$ cat src/rtl/etc_rom_arbiter_pkg.sv
// Shared ETC2 decoder definitions used by the ROM arbiter: default ROM geometry,
// arbiter FSM encoding and a saturating counter helper.
package etc_rom_arbiter_pkg;

    localparam int ETC_ADDR_W = 10;   // 1024 ETC2 blocks
    localparam int ETC_DATA_W = 64;   // one ETC2 block per ROM word

    localparam int GCNT_W = 16;

    typedef enum logic {
        ARB_IDLE   = 1'b0,
        ARB_ACTIVE = 1'b1
    } arb_state_e;

    // Requester index as stored in the last-granted pointer.
    typedef enum logic {
        REQ_0 = 1'b0,
        REQ_1 = 1'b1
    } req_id_e;

    function automatic logic [GCNT_W-1:0] sat_inc16(input logic [GCNT_W-1:0] cnt,
                                                    input logic            inc);
        logic [GCNT_W-1:0] res;
        res = cnt;
        if (inc && (cnt != {GCNT_W{1'b1}})) begin
            res = cnt + 1'b1;
        end
        return res;
    endfunction

endpackage

$ cat src/rtl/etc_rom_arbiter_if.sv
// Requester and ROM-side signal bundle of the ETC2 ROM arbiter.
interface etc_rom_arbiter_if #(
    parameter int ADDR_W = etc_rom_arbiter_pkg::ETC_ADDR_W,
    parameter int DATA_W = etc_rom_arbiter_pkg::ETC_DATA_W
);

    // Handshake: reqN is held (with addrN stable) until gntN is seen high in the
    // same cycle; a grant is the transfer. rvalidN then marks rdata for exactly
    // one cycle, one cycle after gntN. The ROM answers rom_en/rom_addr with
    // rom_dout one cycle later.
    logic              req0;
    logic              req1;
    logic [ADDR_W-1:0] addr0;
    logic [ADDR_W-1:0] addr1;
    logic              gnt0;
    logic              gnt1;
    logic              rvalid0;
    logic              rvalid1;
    logic [DATA_W-1:0] rdata;
    logic              rom_en;
    logic [ADDR_W-1:0] rom_addr;
    logic [DATA_W-1:0] rom_dout;

    modport slave (
        input  req0, req1, addr0, addr1, rom_dout,
        output gnt0, gnt1, rvalid0, rvalid1, rdata, rom_en, rom_addr
    );

    modport master (
        output req0, req1, addr0, addr1, rom_dout,
        input  gnt0, gnt1, rvalid0, rvalid1, rdata, rom_en, rom_addr
    );

endinterface

$ cat src/rtl/etc_rom_arbiter.sv
// Two-requester round-robin arbiter in front of a single-port, 1-cycle-latency ETC2 ROM.
// Optional grant statistics (gcnt0/gcnt1) are built when ETC_ROM_ARB_STATS_EN is defined.
module etc_rom_arbiter
    import etc_rom_arbiter_pkg::*;
#(
    parameter int ADDR_W = ETC_ADDR_W,
    parameter int DATA_W = ETC_DATA_W
) (
    input  logic                   sclk,
    input  logic                   rsrt,
    etc_rom_arbiter_if.slave       bus,
    output logic                   busy
`ifdef ETC_ROM_ARB_STATS_EN
   ,output logic [GCNT_W-1:0]      gcnt0,
    output logic [GCNT_W-1:0]      gcnt1
`endif
);

    arb_state_e        state_q, state_d;
    req_id_e           last_q, last_d;
    logic              rvalid0_q, rvalid0_d;
    logic              rvalid1_q, rvalid1_d;
    logic              gnt0_w, gnt1_w;
    logic [ADDR_W-1:0] rom_addr_w;
    logic [DATA_W-1:0] rdata_w;

    // A tie goes to whoever did not win last; reset blocks every grant.
    always_comb begin
        gnt0_w = 1'b0;
        gnt1_w = 1'b0;
        if (!rsrt) begin
            if (bus.req0 && (!bus.req1 || (last_q == REQ_1))) begin
                gnt0_w = 1'b1;
            end else if (bus.req1) begin
                gnt1_w = 1'b1;
            end
        end
    end

    always_comb begin
        rom_addr_w = '0;
        if (gnt0_w) begin
            rom_addr_w = bus.addr0;
        end else if (gnt1_w) begin
            rom_addr_w = bus.addr1;
        end
    end

    always_comb begin
        last_d    = last_q;
        rvalid0_d = gnt0_w;
        rvalid1_d = gnt1_w;
        if (gnt0_w) begin
            last_d = REQ_0;
        end else if (gnt1_w) begin
            last_d = REQ_1;
        end
    end

    always_comb begin
        state_d = state_q;
        case (state_q)
            ARB_IDLE:   state_d = (gnt0_w || gnt1_w) ? ARB_ACTIVE : ARB_IDLE;
            ARB_ACTIVE: state_d = (gnt0_w || gnt1_w) ? ARB_ACTIVE : ARB_IDLE;
            default:    state_d = ARB_IDLE;
        endcase
    end

    always_ff @(posedge sclk) begin
        if (rsrt) begin
            state_q   <= ARB_IDLE;
            last_q    <= REQ_1;
            rvalid0_q <= 1'b0;
            rvalid1_q <= 1'b0;
        end else begin
            state_q   <= state_d;
            last_q    <= last_d;
            rvalid0_q <= rvalid0_d;
            rvalid1_q <= rvalid1_d;
        end
    end

    // A read still in flight when reset arrives is dropped, so the registered
    // valids and busy are also masked in the reset cycle itself.
    assign rdata_w     = bus.rom_dout;
    assign bus.rdata   = rdata_w;
    assign bus.gnt0    = gnt0_w;
    assign bus.gnt1    = gnt1_w;
    assign bus.rom_en  = gnt0_w | gnt1_w;
    assign bus.rom_addr = rom_addr_w;
    assign bus.rvalid0 = rvalid0_q & ~rsrt;
    assign bus.rvalid1 = rvalid1_q & ~rsrt;
    assign busy        = (state_q == ARB_ACTIVE) & ~rsrt;

`ifdef ETC_ROM_ARB_STATS_EN
    logic [GCNT_W-1:0] gcnt0_q, gcnt0_d;
    logic [GCNT_W-1:0] gcnt1_q, gcnt1_d;

    always_comb begin
        gcnt0_d = sat_inc16(gcnt0_q, gnt0_w);
        gcnt1_d = sat_inc16(gcnt1_q, gnt1_w);
    end

    always_ff @(posedge sclk) begin
        if (rsrt) begin
            gcnt0_q <= '0;
            gcnt1_q <= '0;
        end else begin
            gcnt0_q <= gcnt0_d;
            gcnt1_q <= gcnt1_d;
        end
    end

    assign gcnt0 = gcnt0_q;
    assign gcnt1 = gcnt1_q;
`endif

endmodule

$ cat src/flat_wrapper.sv
// flat-port wrapper written by rule: the top's interface ports become plain ports
module etc_rom_arbiter_flat import etc_rom_arbiter_pkg::*;
#(
    parameter int ADDR_W = ETC_ADDR_W,
    parameter int DATA_W = ETC_DATA_W
)
  (sclk, rsrt, busy, bus_req0, bus_req1, bus_addr0, bus_addr1, bus_rom_dout, bus_gnt0, bus_gnt1, bus_rvalid0, bus_rvalid1, bus_rdata, bus_rom_en, bus_rom_addr);
  etc_rom_arbiter_if #(.ADDR_W(ADDR_W), .DATA_W(DATA_W)) bus_i ();
  input  logic sclk;
  input  logic rsrt;
  output logic busy;
  input wire logic [$bits(bus_i.req0)-1:0] bus_req0;
  input wire logic [$bits(bus_i.req1)-1:0] bus_req1;
  input wire logic [$bits(bus_i.addr0)-1:0] bus_addr0;
  input wire logic [$bits(bus_i.addr1)-1:0] bus_addr1;
  input wire logic [$bits(bus_i.rom_dout)-1:0] bus_rom_dout;
  output wire logic [$bits(bus_i.gnt0)-1:0] bus_gnt0;
  output wire logic [$bits(bus_i.gnt1)-1:0] bus_gnt1;
  output wire logic [$bits(bus_i.rvalid0)-1:0] bus_rvalid0;
  output wire logic [$bits(bus_i.rvalid1)-1:0] bus_rvalid1;
  output wire logic [$bits(bus_i.rdata)-1:0] bus_rdata;
  output wire logic [$bits(bus_i.rom_en)-1:0] bus_rom_en;
  output wire logic [$bits(bus_i.rom_addr)-1:0] bus_rom_addr;
  assign bus_i.req0 = bus_req0;
  assign bus_i.req1 = bus_req1;
  assign bus_i.addr0 = bus_addr0;
  assign bus_i.addr1 = bus_addr1;
  assign bus_i.rom_dout = bus_rom_dout;
  assign bus_gnt0 = bus_i.gnt0;
  assign bus_gnt1 = bus_i.gnt1;
  assign bus_rvalid0 = bus_i.rvalid0;
  assign bus_rvalid1 = bus_i.rvalid1;
  assign bus_rdata = bus_i.rdata;
  assign bus_rom_en = bus_i.rom_en;
  assign bus_rom_addr = bus_i.rom_addr;
  etc_rom_arbiter #(.ADDR_W(ADDR_W), .DATA_W(DATA_W)) u_core (.sclk(sclk), .rsrt(rsrt), .bus(bus_i), .busy(busy));
endmodule
$ cat config.mk
export PLATFORM = asap7
export DESIGN_NAME = etc_rom_arbiter_flat
export DESIGN_NICKNAME = d
export VERILOG_FILES = /design/src/rtl/etc_rom_arbiter_pkg.sv /design/src/rtl/etc_rom_arbiter_if.sv /design/src/rtl/etc_rom_arbiter.sv /design/src/flat_wrapper.sv
export SDC_FILE = /design/constraint.sdc
export NUM_CORES = 1
export LEC_CHECK = 0
export ABC_AREA = 1
export ABC_CLOCK_PERIOD_IN_PS = 260
export BUFFER_PORTS_ARGS = -buffer_cell BUFx4_ASAP7_75t_R
export CAP_MARGIN = 20
export CORE_MARGIN = 1.5
export CORE_UTILIZATION = 31
export CORNER = BC
export CTS_CLUSTER_SIZE = 14
export DETAILED_ROUTE_END_ITERATION = 8
export PLACE_DENSITY = 0.85
export RECOVER_POWER = 100
export SLEW_MARGIN = 20
export SYNTH_ARGS = -nofsm -noshare
export SYNTH_HDL_FRONTEND = slang
export SYNTH_SLANG_ARGS = --single-unit
export TNS_END_PERCENT = 5
$ cat constraint.sdc
# times in ps, capacitances in fF
create_clock -name sclk -period 260 [get_ports sclk]
set_input_delay 39 -clock sclk [delete_from_list [all_inputs] [get_ports sclk]]
set_output_delay 39 -clock sclk [all_outputs]
set_load 1 [all_outputs]
### After elaboration in Yosys (flattened, before gate mapping)

Cells that the tools add are included.

* flip-flop bits (word level): 4
* input bits: 88
* output and inout bits: 80
* word-level logic and storage cells: 24

* mux-type cells: 10
* bitwise logic cells: 5
* reduce and logical (&&, ||, !) cells: 5

Operator list (count)
* two-way mux 10 bit: 2
* two-way mux 1 bit: 8
* AND 1 bit: 3
* logical OR 1 bit: 2
* nonzero test 2 bit: 1
* logical AND 1 bit: 1
* logical NOT 1 bit: 1
* inverter 1 bit: 1
* bitwise OR 1 bit: 1

### Depth between registers and ports, before layout

Gate-level depths: netlist of the first run.

* depth in word-level cells: 7
* gate-level depth with buffers: 5
* depth with buffers taken out: 4

### Least setup slack after synthesis of the first run

OpenSTA, ideal clock, no wires.

* path kind: input-to-output
* from: input port bus_req0
* to: output port bus_rom_addr[1]
* arrival: 116.6 ps
* data required time: 221.0 ps
* path slack: 104.4 ps
* stages on the path: 5
* path buffers: 2
* path through: BUFx3 NAND2x1 BUFx6f NAND3x1 NAND2x1

* word-level cells in the longest chain between the ends: 5
* elaborated cells between the ends (all ways): 7
* classes of those cells: mux (6); reduce/logical (1)

RTL lines
* start, declared: RTL line flat_wrapper.sv:12 `input wire logic [$bits(bus_i.req0)-1:0] bus_req0;`
* logical AND 1 bit *: RTL line etc_rom_arbiter.sv:32 `if (bus.req0 && (!bus.req1 || (last_q == REQ_1))) begin`
* two-way mux 1 bit: RTL line etc_rom_arbiter.sv:32
* two-way mux 1 bit: RTL line etc_rom_arbiter.sv:31 `if (!rsrt) begin`
* two-way mux 10 bit: RTL line etc_rom_arbiter.sv:44 `end else if (gnt1_w) begin`
* two-way mux 10 bit *: RTL line etc_rom_arbiter.sv:42 `if (gnt0_w) begin`
* end, declared: RTL line flat_wrapper.sv:23 `output wire logic [$bits(bus_i.rom_addr)-1:0] bus_rom_addr;`

Every way passes the cells marked *; elsewhere a longest branch is shown, timed or not.

### Final worst setup path of the first run

* from: register u_core.last_q
* to: output port bus_rom_addr[8]

* word-level cells in the longest chain between the ends: 6
* elaborated cells between the ends (all ways): 8
* classes of those cells: mux (6); reduce/logical (2)

RTL lines
* start, declared: RTL line etc_rom_arbiter.sv:20 `req_id_e last_q, last_d;`
* start signal, assigned: RTL line etc_rom_arbiter.sv:77 `last_q <= last_d;`
* logical OR 1 bit *: RTL line etc_rom_arbiter.sv:32
* logical AND 1 bit *: RTL line etc_rom_arbiter.sv:32
* two-way mux 1 bit: RTL line etc_rom_arbiter.sv:32
* two-way mux 1 bit: RTL line etc_rom_arbiter.sv:31
* two-way mux 10 bit: RTL line etc_rom_arbiter.sv:44
* two-way mux 10 bit *: RTL line etc_rom_arbiter.sv:42

Marks and branches as above.

==> metrics.md, run 1 <==
| Metric | Value |
|---|---|
| Run status | completed |
| CTS Root Buffer Type | BUFx2 |
| NumNets Final | between 150 and 200 |
| Setup Buffers After CTS | 0 |
| Crit path kind | register to output port |
| Slew Limit Fails | 0 |
| Crit-path max cell delay | about 45 ps |
| Actual slew at the worst max-slew pin | about 67 ps |
| Clock skew | 0.655 ps |
| Drt first pass iters | 2 |
| TritonCTS clock tree | done |
| Final period demand of the worst path | 207 ps |
| Via density | 5.54 |
| Reg area | ~1.2 um2 |
| Drt wl/cell | 1.80 um |
| Area of the multi-input gates | 5.22 um2 |
| Post-synth top area cell | BUFx2 |
| Die Height | 9.21 um |
| Synth warnings | 1 |
| Commonest cells in the netlist | 65 x BUFx2, 20 x NAND3x1, 11 x NAND2x1 |
| Critical Path RT | 221 ps |
| Share of post-route cells with drive strength above 1 | 52.1% |
| Grt ovf | 0 |
| Design area | 12.3 um2 |
| Critical path, cell by cell | AOI21x1 > BUFx2 > NAND3x1 > NAND2x1 > BUFx4 |
| Clock Pin Slew Worst Setup and Hold Paths | between 7 and 8 ps |
| Global placement routability congestion | 0.507 |
| Filler cells | approximately 190 |
| Post-synthesis sequential area ratio | just under 10% |
| Crit-path max FO | 14 |
| Leakage | 7.54 nW |
| Synth Instances | between 100 and 150 |
| I/O Pins | 168 |
| Wl on M2 | 69 um |
| Die width | 9.21 um |
| Layout Area Growth over Synthesis | 3.17% |
| Syn nets | 208 |
| Critical path arrival | 168 ps |
| Most numerous cell in the Yosys netlist | BUFx2 |
| GR Util All Layers | approximately 3.6% |
| Row cnt | 22 |
| Post-synthesis sequential element count | 4 |
| Area share of the largest cell type after synthesis | between 30 and 40% |
| P per Cell Area | about 8100 nW/um2 |
| # DRC | 0 |
| PortBufs | 39 |
| WP buf/inv | 2 |
| Post-CTS Resized | 0 |
| RSZ-0062 raised after global routing | no |
| Max IR drop VDD | 1160 uV |
| Async S/R FF share, synth | 0% |
| Slew headroom | 79.0% |
| Bufs on Longest Clock Path | 2 |
| DR vias | 776 |
| Hold-fix buffers, CTS | 0 |
| Initial Utilization | between 30% and 40% |
| Final period util | ~79% |
| Startpoint types | register |
| Synth area leaders | BUFx2 40%, NAND3x1 27%, DFFHQNx1 9.7% |
| Dpl hpwl | 212 um |
| Total core area | 36.6 um2 |
| R2R Path Start | u_core.last_q$_SDFFE_PP1P_ |
| Synthesized area | roughly 12 um2 |
| Yosys cell types | 11 |
| Clock sinks | 4 |
| Hold Path Class | register to register |
| Worst hold start | u_core.last_q$_SDFFE_PP1P_ |
| Die area | about 85 um2 |
| TNS Setup | 0 ps |
| # setup viols final | 0 |
| Synth Flop Type | DFFHQNx1 |
| Clock latency on the worst-skew pair | 25 ps |
| H-tree level count | 1 |
| WL M3 | ~110 um |
| Mapped Avg Cell Area | 0.0998 um2 |
| CTS Buf Count | 3 |
| CP endpoint kind | output port |
| Fin. Hold Viols | 0 |
| Ant diodes | 0 |
| Routed Antenna Nets | 0 |
| Fmax | 4840 MHz |
| Max Cap Viol | 0 |
| First-iteration detailed-routing DRC count | 7 |
| CP startpoint | u_core.last_q$_SDFFE_PP1P_ |
| Area after DPL | between 10 and 15 um2 |
| Slowest CP cell | DFFHQNx1 |
| WL final | 252 um |
| Pin count of the biggest net entering global routing | 16 |
| Vias in the first global route | around 800 |
| M4 WL | 33 um |
| Global-route wire length before repair | 385 um |
| Crit path max-delay family | buffers and inverters |
## stage by stage
stage          std cells  hold slack (ps)  power [W]  util (%)  setup slack (ps)
3_5_place_dp         137             39.9  0.0000771      33.3              68.6
3_3_place_gp         137             39.8  0.0000765      33.3              71.0
6_report             140             39.9  0.0000997      33.8              53.3
2_1_floorplan        120             37.8  0.0000758         -               104
4_1_cts              140             40.2   0.000102      33.9              61.7
5_1_grt              140             40.5   0.000104      33.8              44.7
## where the power goes
group	switching [W]	internal, W
clock network	0.00000920	0.0000152
registers	0.00000110	0.0000250
logic	0.0000222	0.0000269
## cell families (layout without fill, tap and decap cells)
family                 Yosys count  count (layout)  synth area share (%)
AND/OR/NAND/NOR                 39              39                  40.7
buffers and inverters           74              50                  46.7
AO/OA/AOI/OAI                    3               3                  2.92
flip-flops                       4               4                  9.74
## layer usage
| metal | track usage, % | vias up | part of all wire (%) |
|---|---|---|---|
| M2 | 5.17 | 308 | 27 |
| M5 | 2.25 | 28 | 13 |
| M7 | 0 | - | 0 |
| M6 | 0.885 | 0 | 1.6 |
| M4 | 2.60 | 104 | 13 |
| M1 | - | 261 | - |
| M3 | 7.17 | 75 | 44 |
## placed cells by master, fill, tap and decap left out, drive strengths merged
master	n
OAI21	1
AND2	4
NAND3	20
INV	4
NAND2	11
AOI21	2
BUF	46
DFFHQN	4
NOR2	4
## registers in the layout, indices dropped and copies added (netlist names)
| register | count |
|---|---|
| u_core.last_q | 1 |
| u_core.rvalid0_q | 1 |
| u_core.rvalid1_q | 1 |
| u_core.state_q | 1 |
## final timing paths
check	to	slack, ps	cells past startpoint
hold / removal	u_core.last_q$_SDFFE_PP1P_	40	1
hold reg to reg	u_core.last_q$_SDFFE_PP1P_	40	1
setup reg to reg	u_core.state_q$_SDFF_PP0_	133	4
setup / recovery	bus_rom_addr[8]	53	5
## cell type report
type / count / area share [%]
well taps: 44 / 10.4
repair buffers: 43 / 34.7
inverters: 4 / 1.42
clock buffers: 3 / 1.77
multi-input cells: 42 / 42.3
flip-flops and latches: 4 / 9.45
(Power assumes the default switching activity.)
==> inputs of run 2 (changes only) <==
ABC_CLOCK_PERIOD_IN_PS = 210   (was 260)
CORE_UTILIZATION = 29   (was 31)
PLACE_DENSITY = 0.8   (was 0.85)
clock period = 210 ps   (was 260 ps; I/O delays follow)
==> metrics.md, run 2 (synthesis results as in run 1) <==
| Metric | Value |
|---|---|
| Run status | completed |
| Fmax | 5190 MHz |
| GR Util All Layers | 3.43% (-0.15 points) |
| Slowest CP cell | DFFHQNx1 |
| P per Cell Area | 9920 nW/um2 (+23%) |
| Worst Hold Depth | 1 (unchanged) |
| # setup viols final | 0 (unchanged) |
| WP buf/inv | 3 (+1) |
| First-iteration detailed-routing DRC count | 8 (+1) |
| Slew headroom | 85.2% (+6.1 points) |
| # DRC | 0 (unchanged) |
| Global placement routability congestion | 0.495 (-2.3%) |
| Dpl hpwl | 200 um (-6.1%) |
| Grt ovf | 0 (unchanged) |
| RSZ-0062 raised after global routing | no |
| Total core area | 39.6 um2 (+8.2%) |
| Placed insts | 140 (+2.2%) |
| Crit path max-delay family | buffers and inverters |
| Crit path kind | register to output port |
| R2R depth | 4 (unchanged) |
| Max Cap Viol | 0 (unchanged) |
| Hold Path Class | register to register |
| Routed Antenna Nets | 0 (unchanged) |
| TNS Setup | 0 ps (unchanged) |
| Initial Utilization | 30.3% (-2.5 points) |
| Row cnt | 23 (+4.5%) |
| Pin count of the biggest net entering global routing | 15 (-1) |
| Slew Limit Fails | 0 (unchanged) |
| H-tree level count | 1 (unchanged) |
| Via density | 5.27 (-4.9%) |
| Leakage | 7.63 nW (+1.1%) |
| NumNets Final | 187 (+0.54%) |
| Share of post-route cells with drive strength above 1 | 52.6% (+0.49 points) |
| Ant diodes | 0 (unchanged) |
| I/O Pins | 168 (unchanged) |
| Final period demand of the worst path | 193 ps |
| DP Worst Slack | 42.6 ps (-26.0 ps) |
| Commonest cells after routing, fill and taps aside | 39 x BUFx4, 20 x NAND3x1, 11 x NAND2x1 |
| Worst R2R End | u_core.state_q$_SDFF_PP0_ |
| WL final | 240 um (-4.8%) |
| Hold endpoint | u_core.last_q$_SDFFE_PP1P_ |
| Final period util | 91.8% |
| Hold WS | 41.1 ps (+1.15 ps) |
| Die area | 88.8 um2 (+4.6%) |
| Clock sinks | 4 (unchanged) |
| Final Worst Setup Slack | 17.3 ps (-36.0 ps) |
| Crit-path max FO | 7 (-7) |
| Clock latency on the worst-skew pair | 25 ps (about the same) |
| Max IR drop VDD | 1740 uV (+50%) |
| Startpoint types | register |
| CP endpoint kind | output port |
| Internal reg-to-reg setup slack | 91 ps (-42 ps) |
| Drt first pass iters | 3 (+1) |
| Total power | 0.000124 W (+24%) |
| Vias in the first global route | 763 (-5.3%) |
| Critical path depth | 6 (+1) |
| Hold-fix buffers, CTS | 0 (unchanged) |
| Commonest non-fill, non-tap cell in the layout | BUFx4 |
| Clock Pin Slew Worst Setup and Hold Paths | 7 ps (about the same) |
| Crit-path max cell delay | 44 ps (about the same) |
| Top cell by count, worst path | NAND2x1 |
| Setup Buffers After CTS | 0 (unchanged) |
| TritonCTS clock tree | done |
| Critical path, cell by cell | INVx1 > NAND2x1 > BUFx2 > NAND3x1 > NAND2x1 > BUFx4 |
| CTS Root Buffer Type | BUFx2 |
| CTS Buf Count | 3 (unchanged) |
| Drt wl/cell | 1.68 um (-6.8%) |
| Clock skew | 0.645 ps (-0.00921 ps) |
| Global-route wire length before repair | 380 um (-1.3%) |
| Die width | 9.42 um (+2.3%) |
| Fin. Hold Viols | 0 (unchanged) |
| Die Height | 9.42 um (+2.3%) |
| Bufs on Longest Clock Path | 2 (unchanged) |
| DR vias | 754 (-2.8%) |
| Layout Area Growth over Synthesis | 4.51% |
| Worst hold start | u_core.last_q$_SDFFE_PP1P_ |
| Filler cells | 190 (+2.7%) |
| Reg area | 1.17 um2 (unchanged) |
| Critical Path RT | 179 ps (-43 ps) |
| PortBufs | 39 (unchanged) |
| Critical path arrival | 161 ps (-6 ps) |
| Post-CTS Resized | 0 (unchanged) |
| R2R Path Start | u_core.last_q$_SDFFE_PP1P_ |
| Area of the multi-input gates | 5.22 um2 (unchanged) |
| Post-route insts no fill | 143 (+2.1%) |
| Actual slew at the worst max-slew pin | 47.5 ps (-19.6 ps) |
run 2: changes by cell type in the layout (fill, tap and decap cells not counted), sizes merged:
cell / previous run / this run
BUF: 46 / 47
run 2: how the worst max path moves through the flow:
stage / start / slack [ps] / to
CTS: u_core.last_q$_SDFFE_PP1P_ / 19 / bus_rom_addr[0]
global placement: bus_req1 / 43 / bus_rom_en
finish: u_core.last_q$_SDFFE_PP1P_ / 17 / bus_rom_addr[7]
detailed placement: bus_req1 / 43 / bus_rom_addr[7]
floorplan: u_core.last_q$_SDFFE_PP1P_ / 67 / bus_rom_addr[3]
global route: u_core.last_q$_SDFFE_PP1P_ / 9 / bus_rom_addr[2]
run 2: power by group:
part | switching [W] | internal (W) | leakage (nW)
clock network | 0.0000112 | 0.0000188 | 0.130
registers | 0.00000139 | 0.0000310 | 0.617
logic | 0.0000278 | 0.0000340 | 6.88
run 2: final cells by class:
class                      instances  area share, %
multi-input combinational         42           41.7
timing repair buffer              44           35.1
tap                               46           10.7
sequential                         4           9.32
clock buffer                       3           1.75
inverter                           4           1.40
run 2: stage by stage:
stage | util [%] | cell area, um2
after detailed placement | 31.1 | 12.3
after CTS | 31.7 | 12.5
after global routing | 31.6 | 12.5
after global placement | 31.1 | 12.3
after floorplan | - | 12.0
final | 31.6 | 12.5
run 2: metal layers:
layer	GRT usage (%)	vias up	routed length (um)
M6	1.08	0	5
M2	5.57	296	72
M7	0	-	0
M4	2.54	101	34
M1	-	263	-
M3	5.93	70	100
M5	2.45	24	27
==> inputs of run 3 (changes only) <==
==> constraint.sdc (replaced) <==
# times in ps, capacitances in fF
create_clock -name sclk -period 210 [get_ports sclk]
set_input_delay 0 -clock sclk [delete_from_list [all_inputs] [get_ports sclk]]
set_output_delay 0 -clock sclk [all_outputs]
set_load 1 [all_outputs]
==> metrics.md, run 3 (synthesis results as in run 1) <==
| Metric | Value |
|---|---|
| # DRC | 0 (unchanged) |
| Global placement routability congestion | 0.492 (-0.63%) |
| Area of the multi-input gates | 5.22 um2 (unchanged) |
| Ant diodes | 0 (unchanged) |
| Setup Buffers After CTS | 0 (unchanged) |
| Critical path arrival | 188 ps (+27 ps) |
| CP endpoint kind | output port |
| Fmax | 5320 MHz (+2.6%) |
| Leakage | 7.42 nW (-2.7%) |
| Max IR drop VDD | 1560 uV (-10%) |
| Clock latency on the worst-skew pair | 25 ps (about the same) |
| H-tree level count | 1 (unchanged) |
| Die width | 9.42 um (unchanged) |
| Dpl hpwl | 200 um (+0.20%) |
| Routed Antenna Nets | 0 (unchanged) |
| Vias in the first global route | 755 (-1.0%) |
| TNS Setup | 0 ps (unchanged) |
| P per Cell Area | 9980 nW/um2 (+0.63%) |
| Hold-fix buffers, CTS | 0 (unchanged) |
| Crit path max-delay family | buffers and inverters |
| Commonest cells after routing, fill and taps aside | 39 x BUFx4, 20 x NAND3x1, 11 x NAND2x1 |
| Pin count of the biggest net entering global routing | 16 (+1) |
| Die area | 88.8 um2 (unchanged) |
| Startpoint types | register |
| Filler cells | 201 (+5.8%) |
| Max Cap Viol | 0 (unchanged) |
| Hold Path Class | input port to output port |
| Clock Pin Slew Worst Setup and Hold Paths | 7 ps (about the same) |
| Reg area | 1.17 um2 (unchanged) |
| Slowest CP cell | DFFHQNx1 |
| Drt wl/cell | 1.69 um (+0.44%) |
| Post-CTS Resized | 0 (unchanged) |
| PortBufs | 39 (unchanged) |
| Global-route wire length before repair | 365 um (-3.9%) |
| Drt first pass iters | 4 (+1) |
| Placed insts | 137 (-2.1%) |
| Critical path, cell by cell | INVx1 > NAND2x1 > BUFx2 > NAND3x1 > NAND2x1 > BUFx4 |
| Total power | 0.000122 W (-1.5%) |
| Run status | completed |
| Critical Path RT | 210 ps (+32 ps) |
| Actual slew at the worst max-slew pin | 119 ps (+71.9 ps) |
| Grt ovf | 0 (unchanged) |
| Post-route insts no fill | 140 (-2.1%) |
| NumNets Final | 184 (-1.6%) |
| First-iteration detailed-routing DRC count | 24 (+16) |
| CTS Buf Count | 3 (unchanged) |
| DP Worst Slack | 57.6 ps (+15.0 ps) |
| Fin. Hold Viols | 0 (unchanged) |
| I/O Pins | 168 (unchanged) |
| Initial Utilization | 30.3% (unchanged) |
| # setup viols final | 0 (unchanged) |
| GR Util All Layers | 3.30% (-0.14 points) |
| Via density | 5.42 (+2.8%) |
| RSZ-0062 raised after global routing | no |
| Layout Area Growth over Synthesis | 2.32% |
| Row cnt | 23 (unchanged) |
| CTS Root Buffer Type | BUFx2 |
| Total core area | 39.6 um2 (unchanged) |
| Slew headroom | 62.7% (-22 points) |
| Commonest non-fill, non-tap cell in the layout | BUFx4 |
| Top cell by count, worst path | NAND2x1 |
| DR vias | 759 (+0.66%) |
| Slew Limit Fails | 0 (unchanged) |
| Die Height | 9.42 um (unchanged) |
| TritonCTS clock tree | done |
| Final Worst Setup Slack | 22.1 ps (+4.80 ps) |
| Crit-path max FO | 7 (unchanged) |
| WL final | 236 um (-1.7%) |
| Crit-path max cell delay | 45 ps (about the same) |
| Share of post-route cells with drive strength above 1 | 51.1% (-1.5 points) |
| Clock sinks | 4 (unchanged) |
| Clock skew | 0.676 ps (+0.0310 ps) |
| Bufs on Longest Clock Path | 2 (unchanged) |
| Final period demand of the worst path | 188 ps (-4.80 ps) |
| Final period util | 89.5% (-2.3 points) |
| Crit path kind | register to output port |
| Hold WS | 0.0205 ps (-41.0 ps) |
| WP buf/inv | 3 (unchanged) |
[run 3: changes by cell type in the layout (fill, tap and decap cells not counted), sizes merged]
cell | before | now
BUF | 47 | 44
[run 3: final timing paths]
kind	from	to	cells past startpoint	slack, ps
worst max-delay path	u_core.last_q$_SDFFE_PP1P_	bus_rom_addr[7]	6	22
worst min register to register	u_core.last_q$_SDFFE_PP1P_	u_core.last_q$_SDFFE_PP1P_	1	40
worst max register to register	u_core.last_q$_SDFFE_PP1P_	u_core.state_q$_SDFF_PP0_	4	59
worst min-delay path	bus_rom_dout[42]	bus_rdata[42]	0	0.02
[run 3: cell type report]
class                      instances  share of cell area, %
multi-input combinational         42                   42.6
timing repair buffer              41                   33.7
tap                               46                   11.0
sequential                         4                   9.52
clock buffer                       3                   1.79
inverter                           4                   1.43
[run 3: where the power goes]
| part | leakage [nW] | total (W) | switching [W] | internal [W] |
|---|---|---|---|---|
| Clock | 0.130 | 0.0000299 | 0.0000111 | 0.0000188 |
| Sequential | 0.617 | 0.0000323 | 0.00000131 | 0.0000310 |
| Combinational | 6.68 | 0.0000601 | 0.0000274 | 0.0000327 |
| Total | 7.42 | 0.000122 | 0.0000398 | 0.0000824 |
[run 3: layer usage]
layer / wire length, um / up-vias / global-route usage, %
M1: - / 257 / -
M2: 72 / 297 / 5.57
M7: 0 / - / 0
M6: 5 / 0 / 1.08
M3: 104 / 68 / 6.10
M4: 27 / 115 / 1.76
M5: 26 / 22 / 2.21
[run 3: per-stage QoR]
stage,util [%],instance area [um2]
finish,31.0,12.2
global route,31.0,12.2
CTS,31.3,12.4
detailed placement,30.8,12.2
global placement,30.4,12.0
floorplan,-,12.0
[run 3: worst reg2reg max path, stage delays in order, from the launching register on]
cell and delay, ps:
DFFHQNx1 44, AOI21x1 36, BUFx2 37, AOI21x1 13, INVx1 10
